## src/rtl/cu_pkg.sv

```systemverilog
// rtl/cu_pkg.sv - opcodes, control-bus layout and field encodings for the pipelined control unit
// Control bus, LSB first: ImmSrc[2:0], ASrc, BSrc, RegWEn, MemWEn, DdataSel[1:0],
// ALUop[ALUOP_W-1:0], Branch, Jump, BrU, BrT[1:0]. Total width 14+ALUOP_W.
package cu_pkg;

  localparam logic [6:0] OPC_LUI    = 7'b0110111;
  localparam logic [6:0] OPC_AUIPC  = 7'b0010111;
  localparam logic [6:0] OPC_JAL    = 7'b1101111;
  localparam logic [6:0] OPC_JALR   = 7'b1100111;
  localparam logic [6:0] OPC_BRANCH = 7'b1100011;
  localparam logic [6:0] OPC_LOAD   = 7'b0000011;
  localparam logic [6:0] OPC_STORE  = 7'b0100011;
  localparam logic [6:0] OPC_OPIMM  = 7'b0010011;
  localparam logic [6:0] OPC_OP     = 7'b0110011;

  localparam logic [6:0] F7_BASE = 7'b0000000;
  localparam logic [6:0] F7_ALT  = 7'b0100000;
  localparam logic [6:0] F7_MEXT = 7'b0000001;

  // Fixed-position fields below the ALU op
  localparam int IMM_LSB    = 0;
  localparam int ASRC_BIT   = 3;
  localparam int BSRC_BIT   = 4;
  localparam int REGWEN_BIT = 5;
  localparam int MEMWEN_BIT = 6;
  localparam int DSEL_LSB   = 7;
  localparam int ALUOP_LSB  = 9;

  // Fields above the ALU op move with its width
  function automatic int branch_bit(input int aluop_w);
    return ALUOP_LSB + aluop_w;
  endfunction
  function automatic int jump_bit(input int aluop_w);
    return ALUOP_LSB + aluop_w + 1;
  endfunction
  function automatic int bru_bit(input int aluop_w);
    return ALUOP_LSB + aluop_w + 2;
  endfunction
  function automatic int brt_lsb(input int aluop_w);
    return ALUOP_LSB + aluop_w + 3;
  endfunction
  function automatic int cbus_width(input int aluop_w);
    return ALUOP_LSB + aluop_w + 5;
  endfunction

  typedef enum logic [2:0] {IMM_I = 3'd0, IMM_S = 3'd1, IMM_B = 3'd2, IMM_U = 3'd3, IMM_J = 3'd4} imm_src_e;
  typedef enum logic [1:0] {DSEL_ALU = 2'b00, DSEL_MEM = 2'b01, DSEL_PC4 = 2'b10} dsel_e;
  typedef enum logic [1:0] {BRT_EQ = 2'b00, BRT_NE = 2'b01, BRT_LT = 2'b10, BRT_GE = 2'b11} brt_e;

  typedef enum logic [4:0] {
    ALU_ADD = 5'd0, ALU_SUB, ALU_SLL, ALU_SLT, ALU_SLTU, ALU_XOR, ALU_SRL, ALU_SRA,
    ALU_OR, ALU_AND, ALU_PASSB,
    ALU_MUL = 5'b10000, ALU_MULH, ALU_MULHSU, ALU_MULHU, ALU_DIV, ALU_DIVU, ALU_REM, ALU_REMU
  } alu_op_e;

  // Base-ISA ALU op from funct3; alt selects SUB/SRA (funct7[5])
  function automatic alu_op_e alu_base(input logic [2:0] f3, input logic alt);
    case (f3)
      3'b000:  return alt ? ALU_SUB : ALU_ADD;
      3'b001:  return ALU_SLL;
      3'b010:  return ALU_SLT;
      3'b011:  return ALU_SLTU;
      3'b100:  return ALU_XOR;
      3'b101:  return alt ? ALU_SRA : ALU_SRL;
      3'b110:  return ALU_OR;
      default: return ALU_AND;
    endcase
  endfunction

endpackage

```

## src/rtl/cu_decode.sv

```systemverilog
// rtl/cu_decode.sv - combinational instruction decoder producing the control bus
// Ports: instr (32b instruction) -> cbus (control bus, zero when illegal), illegal,
//        rs1_used/rs2_used (operand read flags), rs1/rs2/rd register fields.
module cu_decode import cu_pkg::*; #(
  parameter int M_EXT   = 0,
  parameter int ALUOP_W = 4,
  parameter int CBUS_W  = 14 + ALUOP_W
) (
  input  logic [31:0]       instr,
  output logic [CBUS_W-1:0] cbus,
  output logic              illegal,
  output logic              rs1_used,
  output logic              rs2_used,
  output logic [4:0]        rs1,
  output logic [4:0]        rs2,
  output logic [4:0]        rd
);

  localparam int BRANCH_BIT = branch_bit(ALUOP_W);
  localparam int JUMP_BIT   = jump_bit(ALUOP_W);
  localparam int BRU_BIT    = bru_bit(ALUOP_W);
  localparam int BRT_LSB    = brt_lsb(ALUOP_W);

  logic [6:0]        opc;
  logic [2:0]        f3;
  logic [6:0]        f7;
  logic [CBUS_W-1:0] cb;
  logic [4:0]        alu;
  logic              ill;

  assign opc = instr[6:0];
  assign rd  = instr[11:7];
  assign f3  = instr[14:12];
  assign rs1 = instr[19:15];
  assign rs2 = instr[24:20];
  assign f7  = instr[31:25];

  always_comb begin
    cb       = '0;
    ill      = 1'b0;
    rs1_used = 1'b0;
    rs2_used = 1'b0;
    alu      = ALU_ADD;
    case (opc)
      OPC_LUI: begin
        cb[IMM_LSB +: 3] = IMM_U;
        cb[BSRC_BIT]     = 1'b1;
        cb[REGWEN_BIT]   = 1'b1;
        alu              = ALU_PASSB;
      end
      OPC_AUIPC: begin
        cb[IMM_LSB +: 3] = IMM_U;
        cb[ASRC_BIT]     = 1'b1;
        cb[BSRC_BIT]     = 1'b1;
        cb[REGWEN_BIT]   = 1'b1;
      end
      OPC_JAL: begin
        cb[IMM_LSB +: 3]  = IMM_J;
        cb[ASRC_BIT]      = 1'b1;
        cb[BSRC_BIT]      = 1'b1;
        cb[REGWEN_BIT]    = 1'b1;
        cb[DSEL_LSB +: 2] = DSEL_PC4;
        cb[JUMP_BIT]      = 1'b1;
      end
      OPC_JALR: begin
        cb[IMM_LSB +: 3]  = IMM_I;
        cb[BSRC_BIT]      = 1'b1;
        cb[REGWEN_BIT]    = 1'b1;
        cb[DSEL_LSB +: 2] = DSEL_PC4;
        cb[JUMP_BIT]      = 1'b1;
        rs1_used          = 1'b1;
        ill               = (f3 != 3'b000);
      end
      OPC_BRANCH: begin
        cb[IMM_LSB +: 3] = IMM_B;
        cb[ASRC_BIT]     = 1'b1;
        cb[BSRC_BIT]     = 1'b1;
        cb[BRANCH_BIT]   = 1'b1;
        // funct3 {2,0} maps straight onto EQ/NE/LT/GE; funct3[1] marks the unsigned forms
        cb[BRT_LSB +: 2] = brt_e'({f3[2], f3[0]});
        cb[BRU_BIT]      = f3[2] & f3[1];
        rs1_used         = 1'b1;
        rs2_used         = 1'b1;
        ill              = (f3[2:1] == 2'b01);
      end
      OPC_LOAD: begin
        cb[IMM_LSB +: 3]  = IMM_I;
        cb[BSRC_BIT]      = 1'b1;
        cb[REGWEN_BIT]    = 1'b1;
        cb[DSEL_LSB +: 2] = DSEL_MEM;
        rs1_used          = 1'b1;
        ill               = (f3 == 3'b011) || (f3[2:1] == 2'b11);
      end
      OPC_STORE: begin
        cb[IMM_LSB +: 3] = IMM_S;
        cb[BSRC_BIT]     = 1'b1;
        cb[MEMWEN_BIT]   = 1'b1;
        rs1_used         = 1'b1;
        rs2_used         = 1'b1;
        ill              = (f3 > 3'b010);
      end
      OPC_OPIMM: begin
        cb[IMM_LSB +: 3] = IMM_I;
        cb[BSRC_BIT]     = 1'b1;
        cb[REGWEN_BIT]   = 1'b1;
        rs1_used         = 1'b1;
        alu              = alu_base(f3, (f3 == 3'b101) && f7[5]);
        // Only the shift-immediates constrain the upper bits
        if (f3 == 3'b001 && f7 != F7_BASE)
          ill = 1'b1;
        if (f3 == 3'b101 && f7 != F7_BASE && f7 != F7_ALT)
          ill = 1'b1;
      end
      OPC_OP: begin
        cb[REGWEN_BIT] = 1'b1;
        rs1_used       = 1'b1;
        rs2_used       = 1'b1;
        if (f7 == F7_MEXT) begin
          if (M_EXT != 0)
            alu = {2'b10, f3};
          else
            ill = 1'b1;
        end else if (f7 == F7_BASE) begin
          alu = alu_base(f3, 1'b0);
        end else if (f7 == F7_ALT && (f3 == 3'b000 || f3 == 3'b101)) begin
          alu = alu_base(f3, 1'b1);
        end else begin
          ill = 1'b1;
        end
      end
      default: ill = 1'b1;
    endcase
    // ALUOP_W must be 5 whenever M_EXT is set, otherwise the M ops alias base ops
    cb[ALUOP_LSB +: ALUOP_W] = alu[ALUOP_W-1:0];
    if (rd == 5'd0)
      cb[REGWEN_BIT] = 1'b0;
  end

  assign illegal = ill;
  assign cbus    = ill ? '0 : cb;

endmodule

```

## src/rtl/cu_pipe_ctrl.sv

```systemverilog
// rtl/cu_pipe_ctrl.sv - ID/EX, EX/MEM, MEM/WB control registers with hazard, flush and stall handling
// Ports: clk, rst (async, active-high); id_instr/id_valid/id_ready (ID handshake);
//        ex_flush (branch/jump resolved in EX); mem_stall (freeze all stages);
//        {ex,mem,wb}_cbus/_valid/_rd (stage state); ex_illegal; load_use_stall (combinational).
module cu_pipe_ctrl import cu_pkg::*; #(
  parameter int M_EXT   = 0,
  parameter int ALUOP_W = 4,
  parameter int CBUS_W  = 14 + ALUOP_W
) (
  input  logic              clk,
  input  logic              rst,
  input  logic [31:0]       id_instr,
  input  logic              id_valid,
  output logic              id_ready,
  input  logic              ex_flush,
  input  logic              mem_stall,
  output logic [CBUS_W-1:0] ex_cbus,
  output logic [CBUS_W-1:0] mem_cbus,
  output logic [CBUS_W-1:0] wb_cbus,
  output logic              ex_valid,
  output logic              mem_valid,
  output logic              wb_valid,
  output logic [4:0]        ex_rd,
  output logic [4:0]        mem_rd,
  output logic [4:0]        wb_rd,
  output logic              ex_illegal,
  output logic              load_use_stall
);

  logic [CBUS_W-1:0] dec_cbus;
  logic              dec_illegal;
  logic              rs1_used;
  logic              rs2_used;
  logic [4:0]        rs1;
  logic [4:0]        rs2;
  logic [4:0]        dec_rd;
  logic              ex_bubble;

  cu_decode #(
    .M_EXT   (M_EXT),
    .ALUOP_W (ALUOP_W),
    .CBUS_W  (CBUS_W)
  ) u_decode (
    .instr    (id_instr),
    .cbus     (dec_cbus),
    .illegal  (dec_illegal),
    .rs1_used (rs1_used),
    .rs2_used (rs2_used),
    .rs1      (rs1),
    .rs2      (rs2),
    .rd       (dec_rd)
  );

  // A load in EX cannot forward to the instruction in ID until it reaches MEM
  assign load_use_stall = ex_valid && (ex_cbus[DSEL_LSB +: 2] == DSEL_MEM) && (ex_rd != 5'd0) &&
                          ((rs1_used && ex_rd == rs1) || (rs2_used && ex_rd == rs2)) && id_valid;

  // Flush consumes the ID instruction (discarded) so fetch may move on
  assign id_ready  = !mem_stall && (ex_flush || !load_use_stall);
  assign ex_bubble = ex_flush || load_use_stall || !id_valid;

  always_ff @(posedge clk or posedge rst) begin
    if (rst) begin
      ex_valid   <= 1'b0;
      ex_cbus    <= '0;
      ex_rd      <= '0;
      ex_illegal <= 1'b0;
      mem_valid  <= 1'b0;
      mem_cbus   <= '0;
      mem_rd     <= '0;
      wb_valid   <= 1'b0;
      wb_cbus    <= '0;
      wb_rd      <= '0;
    end else if (!mem_stall) begin
      mem_valid <= ex_valid;
      mem_cbus  <= ex_cbus;
      mem_rd    <= ex_rd;
      wb_valid  <= mem_valid;
      wb_cbus   <= mem_cbus;
      wb_rd     <= mem_rd;
      if (ex_bubble) begin
        ex_valid   <= 1'b0;
        ex_cbus    <= '0;
        ex_rd      <= '0;
        ex_illegal <= 1'b0;
      end else begin
        // Illegal instructions travel with valid=1 and an all-zero bus
        ex_valid   <= 1'b1;
        ex_cbus    <= dec_cbus;
        ex_rd      <= dec_rd;
        ex_illegal <= dec_illegal;
      end
    end
  end

endmodule
```

## config.mk

```make
export PLATFORM = asap7
export DESIGN_NAME = cu_pipe_ctrl
export DESIGN_NICKNAME = d
export VERILOG_FILES = /design/src/rtl/cu_pkg.sv /design/src/rtl/cu_decode.sv /design/src/rtl/cu_pipe_ctrl.sv
export SDC_FILE = /design/constraint.sdc
export NUM_CORES = 1
export LEC_CHECK = 0
export BUFFER_PORTS_ARGS = -buffer_cell BUFx3_ASAP7_75t_R
export CAP_MARGIN = 20
export CORE_UTILIZATION = 58
export CORNER = BC
export CTS_CLUSTER_SIZE = 16
export DETAILED_ROUTE_END_ITERATION = 6
export PLACE_DENSITY = 0.87
export SYNTH_ARGS = -nofsm -noshare
export SYNTH_HDL_FRONTEND = slang
export SYNTH_SLANG_ARGS = --single-unit
```

## constraint.sdc

```tcl
# times in ps, capacitances in fF
create_clock -name clk -period 580 [get_ports clk]
set_input_delay 29 -clock clk [delete_from_list [all_inputs] [get_ports clk]]
set_output_delay 29 -clock clk [all_outputs]
set_load 2 [all_outputs]
```

==> results of run 1 <==
[registers in the layout, indices dropped and copies added, names as in the netlist]
| signal | count |
|---|---|
| ex_cbus | 17 |
| mem_cbus | 17 |
| wb_cbus | 17 |
| ex_rd | 5 |
| mem_rd | 5 |
| wb_rd | 5 |
| ex_illegal | 1 |
| ex_valid | 1 |
| mem_valid | 1 |
| wb_valid | 1 |
[report_power, final]
part	internal [mW]	switching, mW	leakage [nW]
Combinational	0.0493	0.0477	26.2
Clock	0.0522	0.0669	1.17
Sequential	0.144	0.00931	7.80
[per-stage QoR]
step	hold WS [ps]	power [mW]	area (µm²)
after floorplan	33.56	0.2206	56.72
after global placement	45.55	0.2516	66.97
after detailed placement	45.54	0.2531	66.97
after CTS	0.7901	0.3698	68.91
after global routing	0.2617	0.3815	68.98
final	3.695	0.3689	68.98
[layout by cell type (no fill, tap or decap), drive strengths merged, types with 2 or more instances in the layout]
cell type,n
AND2,10
AND3,11
AND4,8
AND5,5
AO21,8
AO32,22
BUF,130
DFFASRHQN,70
INV,90
NAND2,52
NOR2,2
OA21,51
OA211,2
OAI21,5
OR2,3
OR3,6
OR4,4
OR5,2
TIEHI,70
XNOR2,2
XOR2,11
[layout make-up]
cell class | count | share of cell area [%]
Tie cell | 70 | 4.439
Tap cell | 70 | 2.959
Multi-Input combinational cell | 209 | 31.52
Timing Repair Buffer | 118 | 14.84
Clock inverter | 4 | 0.4862
Clock buffer | 12 | 1.797
Sequential cell | 70 | 38.47
Inverter | 86 | 5.496
[worst max-delay path by stage]
stage,from,to,slack [ps],cells after the start
2_1_floorplan,id_instr[26],ex_cbus[11]$_DFFE_PP0N_,383,6
3_3_place_gp,mem_stall,ex_cbus[11]$_DFFE_PP0N_,363,5
3_5_place_dp,mem_stall,ex_cbus[11]$_DFFE_PP0N_,362,5
4_1_cts,ex_rd[1]$_DFFE_PP0N_,id_ready,311,6
5_1_grt,ex_rd[1]$_DFFE_PP0N_,id_ready,304,6
6_report,ex_rd[1]$_DFFE_PP0N_,id_ready,313,6
[cell families after synthesis]
group | count (synthesis) | share of synthesized area, %
AO/OA/AOI/OAI | 92 | 18.52
XOR/XNOR | 13 | 3.883
buffers and inverters | 107 | 10.02
flip-flops | 70 | 49.42
other | 1 | 0.08146
AND/OR/NAND/NOR | 104 | 18.08
[routing by layer]
layer | vias up | routed length (µm) | part of all wire (%) | track usage (%)
M6 | 0 | 0 | 0 | 0
M4 | 64 | 132 | 12 | 3.399
M7 | - | 0 | 0 | 0
M3 | 296 | 513 | 48 | 19.49
M5 | 0 | 53 | 5.0 | 4.224
M2 | 2083 | 361 | 34 | 22.20
M1 | 1545 | - | - | -
[worst register-to-register path: stages (launching register included)]
cell and delay [ps]:
DFFASRHQNx1 55, XOR2x2 26, AND2x2 15, AND5x1 19, OAI21x1 25, AND4x2 42, AO32x2 25
[Yosys cell counts, drive strengths merged]
cell type   n  area share (%)
OR5         2            0.43
OR3         6            0.98
OAI21       5             1.1
NAND3       1            0.30
TIEHI       1           0.081
XOR2       11             3.3
AND2       10             1.6
OA22        1            0.27
BUF        21             3.0
NAND2      52             8.5
AO221       1            0.27
AND5        5             1.1
DFFASRHQN  70              49
OR2         3            0.49
OA21       51             9.7
AND4        8             1.6
AO32       22             5.0
AO22        1            0.27
OA211       2            0.43
AND3       11             2.0
AO21        8             1.3
INV        86             7.0
AOI21       1            0.22
XNOR2       2            0.60
OR4         4            0.76
NOR2        2            0.33
[what timing repair did]
item                      CTS  global route
setup buffers               0             0
hold endpoints to repair    5             1
hold buffers                5             1
==> metrics.txt, run 1 <==
status=finished, final reports clean; placed cells=around 600; DRT iter0 DRCs=155; CTS tree=done; Core Util, Final=76.37%; DP Worst Slack=roughly 360 ps; multi-input logic area=approximately 22 µm²; Worst Slack Setup Final=313.3 ps; WHS Endpoint=ex_cbus[17]$_DFFE_PP0N_; fill count=roughly 480; family with the most delay on the worst path=flip-flops; Leak=35.17 nW; Mapped Area=between 50 and 60 µm²; Worst setup SP type=flop; Non-Filler Instances=639; Chip Width=11.62 µm; largest net degree at the start of global routing=71; Hold Crit Depth=2; H-tree Lvls=3; drt pass-1 iters=4; Clock transition at path regs=between 20 and 30 ps; number of gates resized after CTS=0; flop2flop setup slack=approximately 360 ps; top-level port count=112; Initial Utilization=around three fifths; min-delay src=id_instr[14]; terminus of the critical flop-to-flop path=ex_cbus[11]$_DFFE_PP0N_; core area=~90 µm²; routed wire length=1.060 mm; CTS Buffer Depth=2; CP max stage cell=DFFASRHQNx1; Die Y=between 10 and 15 µm; slowest stage delay, CP=56 ps; full die area=135.1 µm²; final hold viol count=0; Fmax achieved=3750 MHz; synthesized flop and latch total=70; CP most frequent cell=AND4x1; Clk Latency, worst-skew pair=46 ps; measured slew at the worst slew-check pin=roughly 230 ps; Peak VDD IR=1.733 mV; Max-cap violations=0; Vias=about 4000; TritonCTS Sinks=70; first-pass GRT wire length=1.765 mm; Final ANT Viol Nets=0; register cell area after layout=26.54 µm²; DRC Markers=0; CP Cell Sequence=XOR2x2 > AND4x1 > AND4x1 > OAI21x1 > OA21x2 > BUFx3; GRT Total Usage=9.977%; mean post-synth cell area=around 0.14 µm²; Distinct cells, synth=31; vias in the first global route=3829; R2R cell count=6; Crit Reg-Reg Startpoint=ex_rd[3]$_DFFE_PP0N_; Root Driver=BUFx2; Worst Path Required=551 ps; post-DR vias/cell=6.241; GRT overflow=0; Hold WC Path Type=in -> reg; Syn-to-layout area delta=28.46%; unrepaired setup endpoints after global routing=no; PortBufs=111; synth warn=1; Total Nets Final=601; TritonCTS buffer count=9; # setup viols final=0; Cell Rows=35; relative slew slack=28.86%; pwr/cell area=5349 mW/mm²; ANT cells=0; crit end category=output pin; critical path arrival=238 ps; CP bufs+invs=1; Gate Count Post-Synth=387; per-cell routed wire length=1.659 µm; Clock Skew=roughly 3.8 ps; setup_tns=0 ps; Final period util=45.98%; Max FO, Critical Path=11; Slew Viols, Final=0; Detail Placement HPWL=818.7 µm; share of cells above drive strength 1=between 40% and 50%; critical path type=reg -> out; final worst path period need=266.7 ps; GPL Wtd Cong=0.5078; post-synthesis sequential area ratio=49.42%
Note: power is estimated with default switching activity, not from simulation.
==> inputs of run 2 (changes only) <==
--- a/config.mk
+++ b/config.mk
@@ -7,11 +7,11 @@
 export LEC_CHECK = 0
 export BUFFER_PORTS_ARGS = -buffer_cell BUFx3_ASAP7_75t_R
 export CAP_MARGIN = 20
-export CORE_UTILIZATION = 58
+export CORE_UTILIZATION = 49
 export CORNER = BC
 export CTS_CLUSTER_SIZE = 16
 export DETAILED_ROUTE_END_ITERATION = 6
-export PLACE_DENSITY = 0.87
+export PLACE_DENSITY = 0.79
 export SYNTH_ARGS = -nofsm -noshare
 export SYNTH_HDL_FRONTEND = slang
 export SYNTH_SLANG_ARGS = --single-unit
==> constraint.sdc (replaced) <==
# times in ps, capacitances in fF
create_clock -name clk -period 226 [get_ports clk]
set_input_delay 11.3 -clock clk [delete_from_list [all_inputs] [get_ports clk]]
set_output_delay 11.3 -clock clk [all_outputs]
set_load 2 [all_outputs]
==> run 2 against run 1 <==
  * The flow now finishes with violations (negative setup slack)
  * Global-route usage is 1.2 points lower
  * Register-to-register slack got worse by 360 ps
  * Clock power up 140%
  * Flip-flop and latch count is the same
  * Clock skew is 0.12 ps higher
  * Sequential power grew to 2.6 times the previous value
  * Setup slack worse by 320 ps
  * Critical path type unchanged
  * Critical endpoint unchanged
==> metrics.txt, run 2 (synthesis results as in run 1) <==
critical path arrival=224 ps (was 238 ps); CP Cell Sequence=XOR2x2 > AND4x1 > AND4x1 > OAI21x1 > OA21x2 > BUFx3 (unchanged); Slew Viols, Final=0 (unchanged); Final ANT Viol Nets=0 (unchanged); full die area=155.5 µm² (was 135.1 µm²); ANT cells=0 (unchanged); Worst Slack Setup Final=-8.836 ps (was 313.3 ps); DP Worst Slack=27.58 ps (was 361.8 ps); first-pass GRT wire length=1.776 mm (was 1.765 mm); placed cells=625 (was 617); GRT overflow=0 (unchanged); Initial Utilization=50.22% (was 59.45%); measured slew at the worst slew-check pin=168.5 ps (was 227.6 ps); TritonCTS Sinks=70 (unchanged); commonest non-fill, non-tap cell in the layout=BUFx3 (unchanged); Leak=36.69 nW (was 35.17 nW); commonest non-fill, non-tap cells in the layout=116 x BUFx3, 84 x INVx1, 70 x DFFASRHQNx1, 70 x TIEHIx1, 52 x NAND2x1 (was 112 x BUFx3, 84 x INVx1, 70 x DFFASRHQNx1, 70 x TIEHIx1, 52 x NAND2x1); Detail Placement HPWL=858.8 µm (was 818.7 µm); Non-Filler Instances=664 (was 639); Total Power=0.9358 mW (was 0.3689 mW); CTS Buffer Depth=2 (unchanged); Syn-to-layout area delta=32.01% (was 28.46%); critical path type=reg -> out (unchanged); per-cell routed wire length=1.690 µm (was 1.659 µm); final worst path period need=234.8 ps; DRC Markers=0 (unchanged); Regs by FF count=ex_cbus (17), mem_cbus (17), wb_cbus (17) (unchanged); Total Nets Final=621 (was 601); M3 Track Usage GR=17.11% (was 19.49%); family with the most delay on the worst path=flip-flops (unchanged); PortBufs=111 (unchanged); H-tree Lvls=3 (unchanged); Vias=4154 (was 3988); Worst Path Required=215 ps (was 551 ps); core area=106.9 µm² (was 90.32 µm²); failing checks=negative setup slack; top-level port count=112 (unchanged); CP max stage cell=DFFASRHQNx1 (unchanged); CP bufs+invs=1 (unchanged); share of cells above drive strength 1=42.18% (was 40.07%); Die Y=12.47 µm (was 11.62 µm); drt pass-1 iters=3 (was 4); Root Driver=BUFx2 (unchanged); Peak VDD IR=5.595 mV (was 1.733 mV); CTS tree=done (unchanged); final hold viol count=0 (unchanged); post-DR vias/cell=6.256 (was 6.241); Worst setup SP type=flop (unchanged); hold slack=2.998 ps (was 3.695 ps); Final period util=103.9%; Clk Latency, worst-skew pair=45 ps (was 46 ps); slowest stage delay, CP=56 ps (about the same); # setup viols final=1 (was 0); status=finished with violations (was finished, final reports clean); routed wire length=1.122 mm (was 1.060 mm); Cell Rows=38 (was 35); GR Util M4=2.592% (was 3.399%); crit end category=output pin (unchanged); M2 Use GR=20.11% (was 22.20%); unrepaired setup endpoints after global routing=yes (was no); Fmax achieved=4258 MHz; vias in the first global route=3770 (was 3829); GPL Wtd Cong=0.5139 (was 0.5078); relative slew slack=47.36% (was 28.86%); largest net degree at the start of global routing=117 (was 71); Chip Width=12.47 µm (was 11.62 µm); GRT busiest layer=M2 (unchanged); pwr/cell area=13200 mW/mm² (was 5349 mW/mm²); TritonCTS buffer count=9 (unchanged); DRT iter0 DRCs=109 (was 155); Clock transition at path regs=24 ps (was 26 ps); setup_tns=-8.836 ps (was 0 ps); GRT Total Usage=8.795% (was 9.977%); Max FO, Critical Path=5 (was 11); Clock Skew=3.887 ps (was 3.770 ps); CP most frequent cell=AND4x1 (unchanged); Max-cap violations=0 (unchanged); Hold WC Path Type=in -> reg (unchanged)
[run 2: worst register-to-register path: cells and delay by family (launching register included)]
family | cells | stage delay [ps]
and+or+nand+nor | 3 | 79
DFF | 1 | 50
buffers and inverters | 3 | 43
AOI/OAI and AO/OA | 2 | 36
[run 2: final cells by class]
cell class	count	area, µm²
inverter	86	3.791
clock buffer	15	1.414
sequential	70	26.54
multi-input combinational	209	21.97
fill	570	36.04
tie	70	3.062
tap	76	2.216
timing repair buffer	138	11.90
[run 2: path summary, 6_finish.rpt]
kind / startpoint / end / slack (ps) / cells past startpoint
setup reg to reg: ex_rd[4]$_DFFE_PP0N_ / ex_cbus[11]$_DFFE_PP0N_ / 4 / 8
min in group asynchronous: rst / wb_rd[3]$_DFFE_PP0N_ / 8 / 5
setup / recovery: ex_rd[3]$_DFFE_PP0N_ / id_ready / -9 / 6
hold reg to reg: mem_cbus[6]$_DFFE_PP0N_ / mem_cbus[6]$_DFFE_PP0N_ / 47 / 2
hold / removal: id_instr[3] / ex_cbus[2]$_DFFE_PP0N_ / 3 / 4
max in group asynchronous: rst / ex_illegal$_DFFE_PP0N_ / 182 / 5
[run 2: per-stage QoR]
step	instance area [µm²]	util, %
detailed placement	67.43	63.06
global route	70.89	66.29
finish	70.89	66.29
floorplan	56.72	-
global placement	67.43	63.06
CTS	70.64	66.06
[run 2: power breakdown]
part	internal [mW]	total, mW	leakage [nW]	switching (mW)
Clock	0.134	0.285	1.02	0.150
Sequential	0.368	0.392	7.80	0.0240
Combinational	0.134	0.259	27.9	0.126
Total	0.636	0.936	36.7	0.300
[run 2: repair_timing]
item / in CTS / in global routing
hold endpoints to repair: 83 / 1
resized for setup: 2 / 0
gates cloned: 0 / 0
pin swaps: 8 / 4
setup endpoints to repair: 2 / 9
hold buffers: 19 / 1
setup buffers: 3 / 2
[run 2: metal layers]
metal | routed length (µm) | up-vias | share of wire [%]
M1 | - | 1584 | -
M2 | 387 | 2198 | 34
M3 | 551 | 301 | 49
M7 | 0 | - | 0
M5 | 58 | 0 | 5.2
M6 | 0 | 0 | 0
M4 | 124 | 71 | 11
==> inputs of run 3 (changes only) <==
--- a/config.mk
+++ b/config.mk
@@ -5,13 +5,14 @@
 export SDC_FILE = /design/constraint.sdc
 export NUM_CORES = 1
 export LEC_CHECK = 0
+export ABC_AREA = 1
 export BUFFER_PORTS_ARGS = -buffer_cell BUFx3_ASAP7_75t_R
 export CAP_MARGIN = 20
 export CORE_UTILIZATION = 49
 export CORNER = BC
 export CTS_CLUSTER_SIZE = 16
 export DETAILED_ROUTE_END_ITERATION = 6
-export PLACE_DENSITY = 0.79
+export PLACE_DENSITY = 0.78
 export SYNTH_ARGS = -nofsm -noshare
 export SYNTH_HDL_FRONTEND = slang
 export SYNTH_SLANG_ARGS = --single-unit
==> run 3 against run 2 <==
  * The run still ends with negative setup slack unresolved
  * Via count grew 1.4%
  * Register-to-register slack better by 6 ps
  * Final cell count rose by 9.8%
  * Critical path type unchanged
  * Largest cell class unchanged
  * Largest power group is now clock
  * Highest routed layer unchanged
==> metrics.txt, run 3 <==
top-level port count=112 (unchanged); DR WL M4=89 µm (was 124 µm); Slew Viols, Final=0 (unchanged); GRT overflow=0 (unchanged); post-DR vias/cell=5.776 (was 6.256); drt pass-1 iters=3 (unchanged); DRT iter0 DRCs=70 (was 109); commonest non-fill, non-tap cell in the layout=BUFx3 (unchanged); sequential share of power=35.2% (was 41.9%); fill count=617 (was 570); TritonCTS buffer count=9 (unchanged); critical path type=reg -> out (unchanged); highest routed metal layer=M5 (unchanged); mean post-synth cell area=0.1314 µm² (was 0.1388 µm²); Mapped Area=57.56 µm² (was 53.70 µm²); synthesized flop and latch total=70 (unchanged); post-synth top area share=46.10% (was 49.42%); crit end category=output pin (unchanged); Max-cap violations=0 (unchanged); Worst Path Required=215 ps (about the same); Comb power frac=20.9% (was 27.7%); setup_tns=-3.418 ps (was -8.836 ps); Detail Placement HPWL=892.6 µm (was 858.8 µm); Syn-to-layout area delta=31.64% (was 32.01%); Final period util=101.5% (was 103.9%); dominant synthesized flop cell=DFFASRHQNx1 (unchanged); ys async rst share=100.0% (unchanged); failing checks=negative setup slack (unchanged); number of gates resized after CTS=0 (was 2); hold slack=1.188 ps (was 2.998 ps); Die Y=12.84 µm (was 12.47 µm); Hold WC Path Type=in -> reg (unchanged); per-cell routed wire length=1.572 µm (was 1.690 µm); Clock Skew=3.203 ps (was 3.887 ps); Clk Latency, worst-skew pair=46 ps (was 45 ps); unrepaired setup endpoints after global routing=yes (unchanged); Distinct cells, synth=29 (was 31); critical path arrival=218 ps (was 224 ps); final worst path period need=229.4 ps (was 234.8 ps); DRC Markers=0 (unchanged); CP Cell Sequence=INVx2 > AND2x2 > OAI21x1 > OR3x1 > OAI21x1 > NAND2x1 > OA21x2 > BUFx3 (was XOR2x2 > AND4x1 > AND4x1 > OAI21x1 > OA21x2 > BUFx3); CP bufs+invs=2 (was 1); GRT Total Usage=8.897% (was 8.795%); Int Power=0.5346 mW (was 0.6359 mW); commonest non-fill, non-tap cells in the layout=122 x BUFx3, 89 x INVx1, 70 x NOR2x1, 70 x DFFASRHQNx1, 70 x TIEHIx1 (was 116 x BUFx3, 84 x INVx1, 70 x DFFASRHQNx1, 70 x TIEHIx1, 52 x NAND2x1); Regs by FF count=ex_cbus (17), mem_cbus (17), wb_cbus (17) (unchanged); Peak VDD IR=7.149 mV (was 5.595 mV); Worst setup SP type=flop (unchanged); Total Power=0.8105 mW (was 0.9358 mW); routed wire length=1.146 mm (was 1.122 mm); Sw Ratio=34.03% (was 32.04%); Total Nets Final=683 (was 621); H-tree Lvls=3 (unchanged); placed cells=680 (was 625); CP max stage cell=DFFASRHQNx1 (unchanged); Clock power frac=43.9% (was 30.4%); relative slew slack=58.65% (was 47.36%); Initial Utilization=50.62% (was 50.22%); post-synthesis sequential area ratio=46.10% (was 49.42%); CP most frequent cell=OAI21x1 (was AND4x1); CTS tree=done (unchanged); # setup viols final=1 (unchanged); M3 WL=583 µm (was 551 µm); ANT cells=0 (unchanged); TritonCTS Sinks=70 (unchanged); full die area=164.8 µm² (was 155.5 µm²); pwr/cell area=10700 mW/mm² (was 13200 mW/mm²); core area=113.7 µm² (was 106.9 µm²); top-count cell post-synth=INVx1 (unchanged); commonest cells in the netlist=90 x INVx1, 70 x DFFASRHQNx1, 70 x NOR2x1 (was 85 x INVx1, 70 x DFFASRHQNx1, 52 x NAND2x1); share of cells above drive strength 1=30.72% (was 42.18%); first-pass GRT wire length=1.903 mm (was 1.776 mm); Gate Count Post-Synth=438 (was 387); leading area contributor after synthesis=DFFASRHQNx1 (unchanged); Vias=4211 (was 4154); GPL Wtd Cong=0.5396 (was 0.5139); final hold viol count=0 (unchanged); status=finished with violations (unchanged); slowest stage delay, CP=56 ps (about the same); wl on M2=403 µm (was 387 µm); Root Driver=BUFx4 (was BUFx2); Clock transition at path regs=17 ps (was 24 ps); Final ANT Viol Nets=0 (unchanged); largest net degree at the start of global routing=109 (was 117); Max FO, Critical Path=4 (was 5); Non-Filler Instances=729 (was 664); Worst Slack Setup Final=-3.418 ps (was -8.836 ps); dominant cells by area after synthesis=DFFASRHQNx1 46%, NOR2x1 11%, AO21x1 8.5% (was DFFASRHQNx1 49%, OA21x2 9.7%, NAND2x1 8.5%); Cell Rows=39 (was 38); synth warn=1 (unchanged); Chip Width=12.84 µm (was 12.47 µm); CTS Buffer Depth=2 (unchanged); family with the most delay on the worst path=flip-flops (unchanged); sw power=0.2758 mW (was 0.2998 mW); measured slew at the worst slew-check pin=132.3 ps (was 168.5 ps); Leak=40.88 nW (was 36.69 nW); flop2flop setup slack=10 ps (was 4 ps); vias in the first global route=4035 (was 3770); Fmax achieved=4359 MHz (was 4258 MHz); PortBufs=111 (unchanged)
run 3: cell types whose count changed in the layout (fill, tap and decap cells not counted), moves of 6 or more:
cell,previous run,this run
BUFx3,116,122
AO32x1,15,0
NAND2x1,52,43
NOR2x1,2,70
OAI21x1,5,26
AO32x2,7,0
BUFx4,0,9
OA21x2,51,4
BUFx2,33,24
AO21x1,8,56
run 3: worst paths after layout:
check | from | to | depth (start not counted)
min | id_instr[13] | ex_cbus[15]$_DFFE_PP0N_ | 4
max in group asynchronous | rst | ex_rd[0]$_DFFE_PP0N_ | 5
min reg2reg | ex_illegal$_DFFE_PP0N_ | ex_illegal$_DFFE_PP0N_ | 1
max reg2reg | ex_rd[1]$_DFFE_PP0N_ | ex_cbus[9]$_DFFE_PP0N_ | 9
max | ex_rd[1]$_DFFE_PP0N_ | id_ready | 8
min in group asynchronous | rst | mem_rd[1]$_DFFE_PP0N_ | 4
run 3: logic make-up (layout without fill, tap and decap cells):
group	after synthesis	after routing	share of synthesized area, %
AO/OA/AOI/OAI	94	94	16.16
buffers and inverters	115	259	10.41
other	1	70	0.07599
flip-flops	70	70	46.10
XOR/XNOR	10	10	2.786
AND/OR/NAND/NOR	148	148	24.47
run 3: through the flow:
stage | util [%] | setup slack (ps) | instance area, µm²
CTS | 66.17 | -7.510 | 75.25
global route | 66.63 | -10.88 | 75.77
global placement | 62.74 | 22.37 | 71.35
finish | 66.63 | -3.418 | 75.77
detailed placement | 62.74 | 17.78 | 71.35
floorplan | - | 17.09 | 60.58
run 3: worst min-delay path: stages:
cell and delay (ps):
BUFx3 15, AND2x2 19, INVx1 8, OAI21x1 6
run 3: area by class of cell:
type	count	area, µm²	area share [%]
Tap cell	78	2.274	3.002
Clock buffer	12	1.560	2.059
Multi-Input combinational cell	252	24.99	32.98
Inverter	95	4.316	5.696
Clock inverter	4	0.3208	0.4233
Sequential cell	70	26.54	35.02
Tie cell	70	3.062	4.041
Timing Repair Buffer	148	12.71	16.78
run 3: power by group through the flow:
stage               combinational, mW  sequential [mW]  clock (mW)
floorplan                       0.109            0.293           0
global placement                0.152            0.294           0
detailed placement              0.154            0.294           0
CTS                             0.165            0.286       0.358
global route                    0.178            0.286       0.373
finish                          0.169            0.285       0.356
run 3: per-layer routing:
layer | GRT usage [%] | up-vias
M7 | 0 | -
M3 | 17.78 | 239
M2 | 19.73 | 2218
M4 | 2.210 | 84
M5 | 4.013 | 0
M1 | - | 1670
M6 | 0 | 0
run 3: repair_timing:
item	in CTS	in global routing
setup endpoints to repair	2	14
pin swaps	2	3
hold buffers	24	0
setup buffers	3	6
endpoints found under the hold margin	41	0
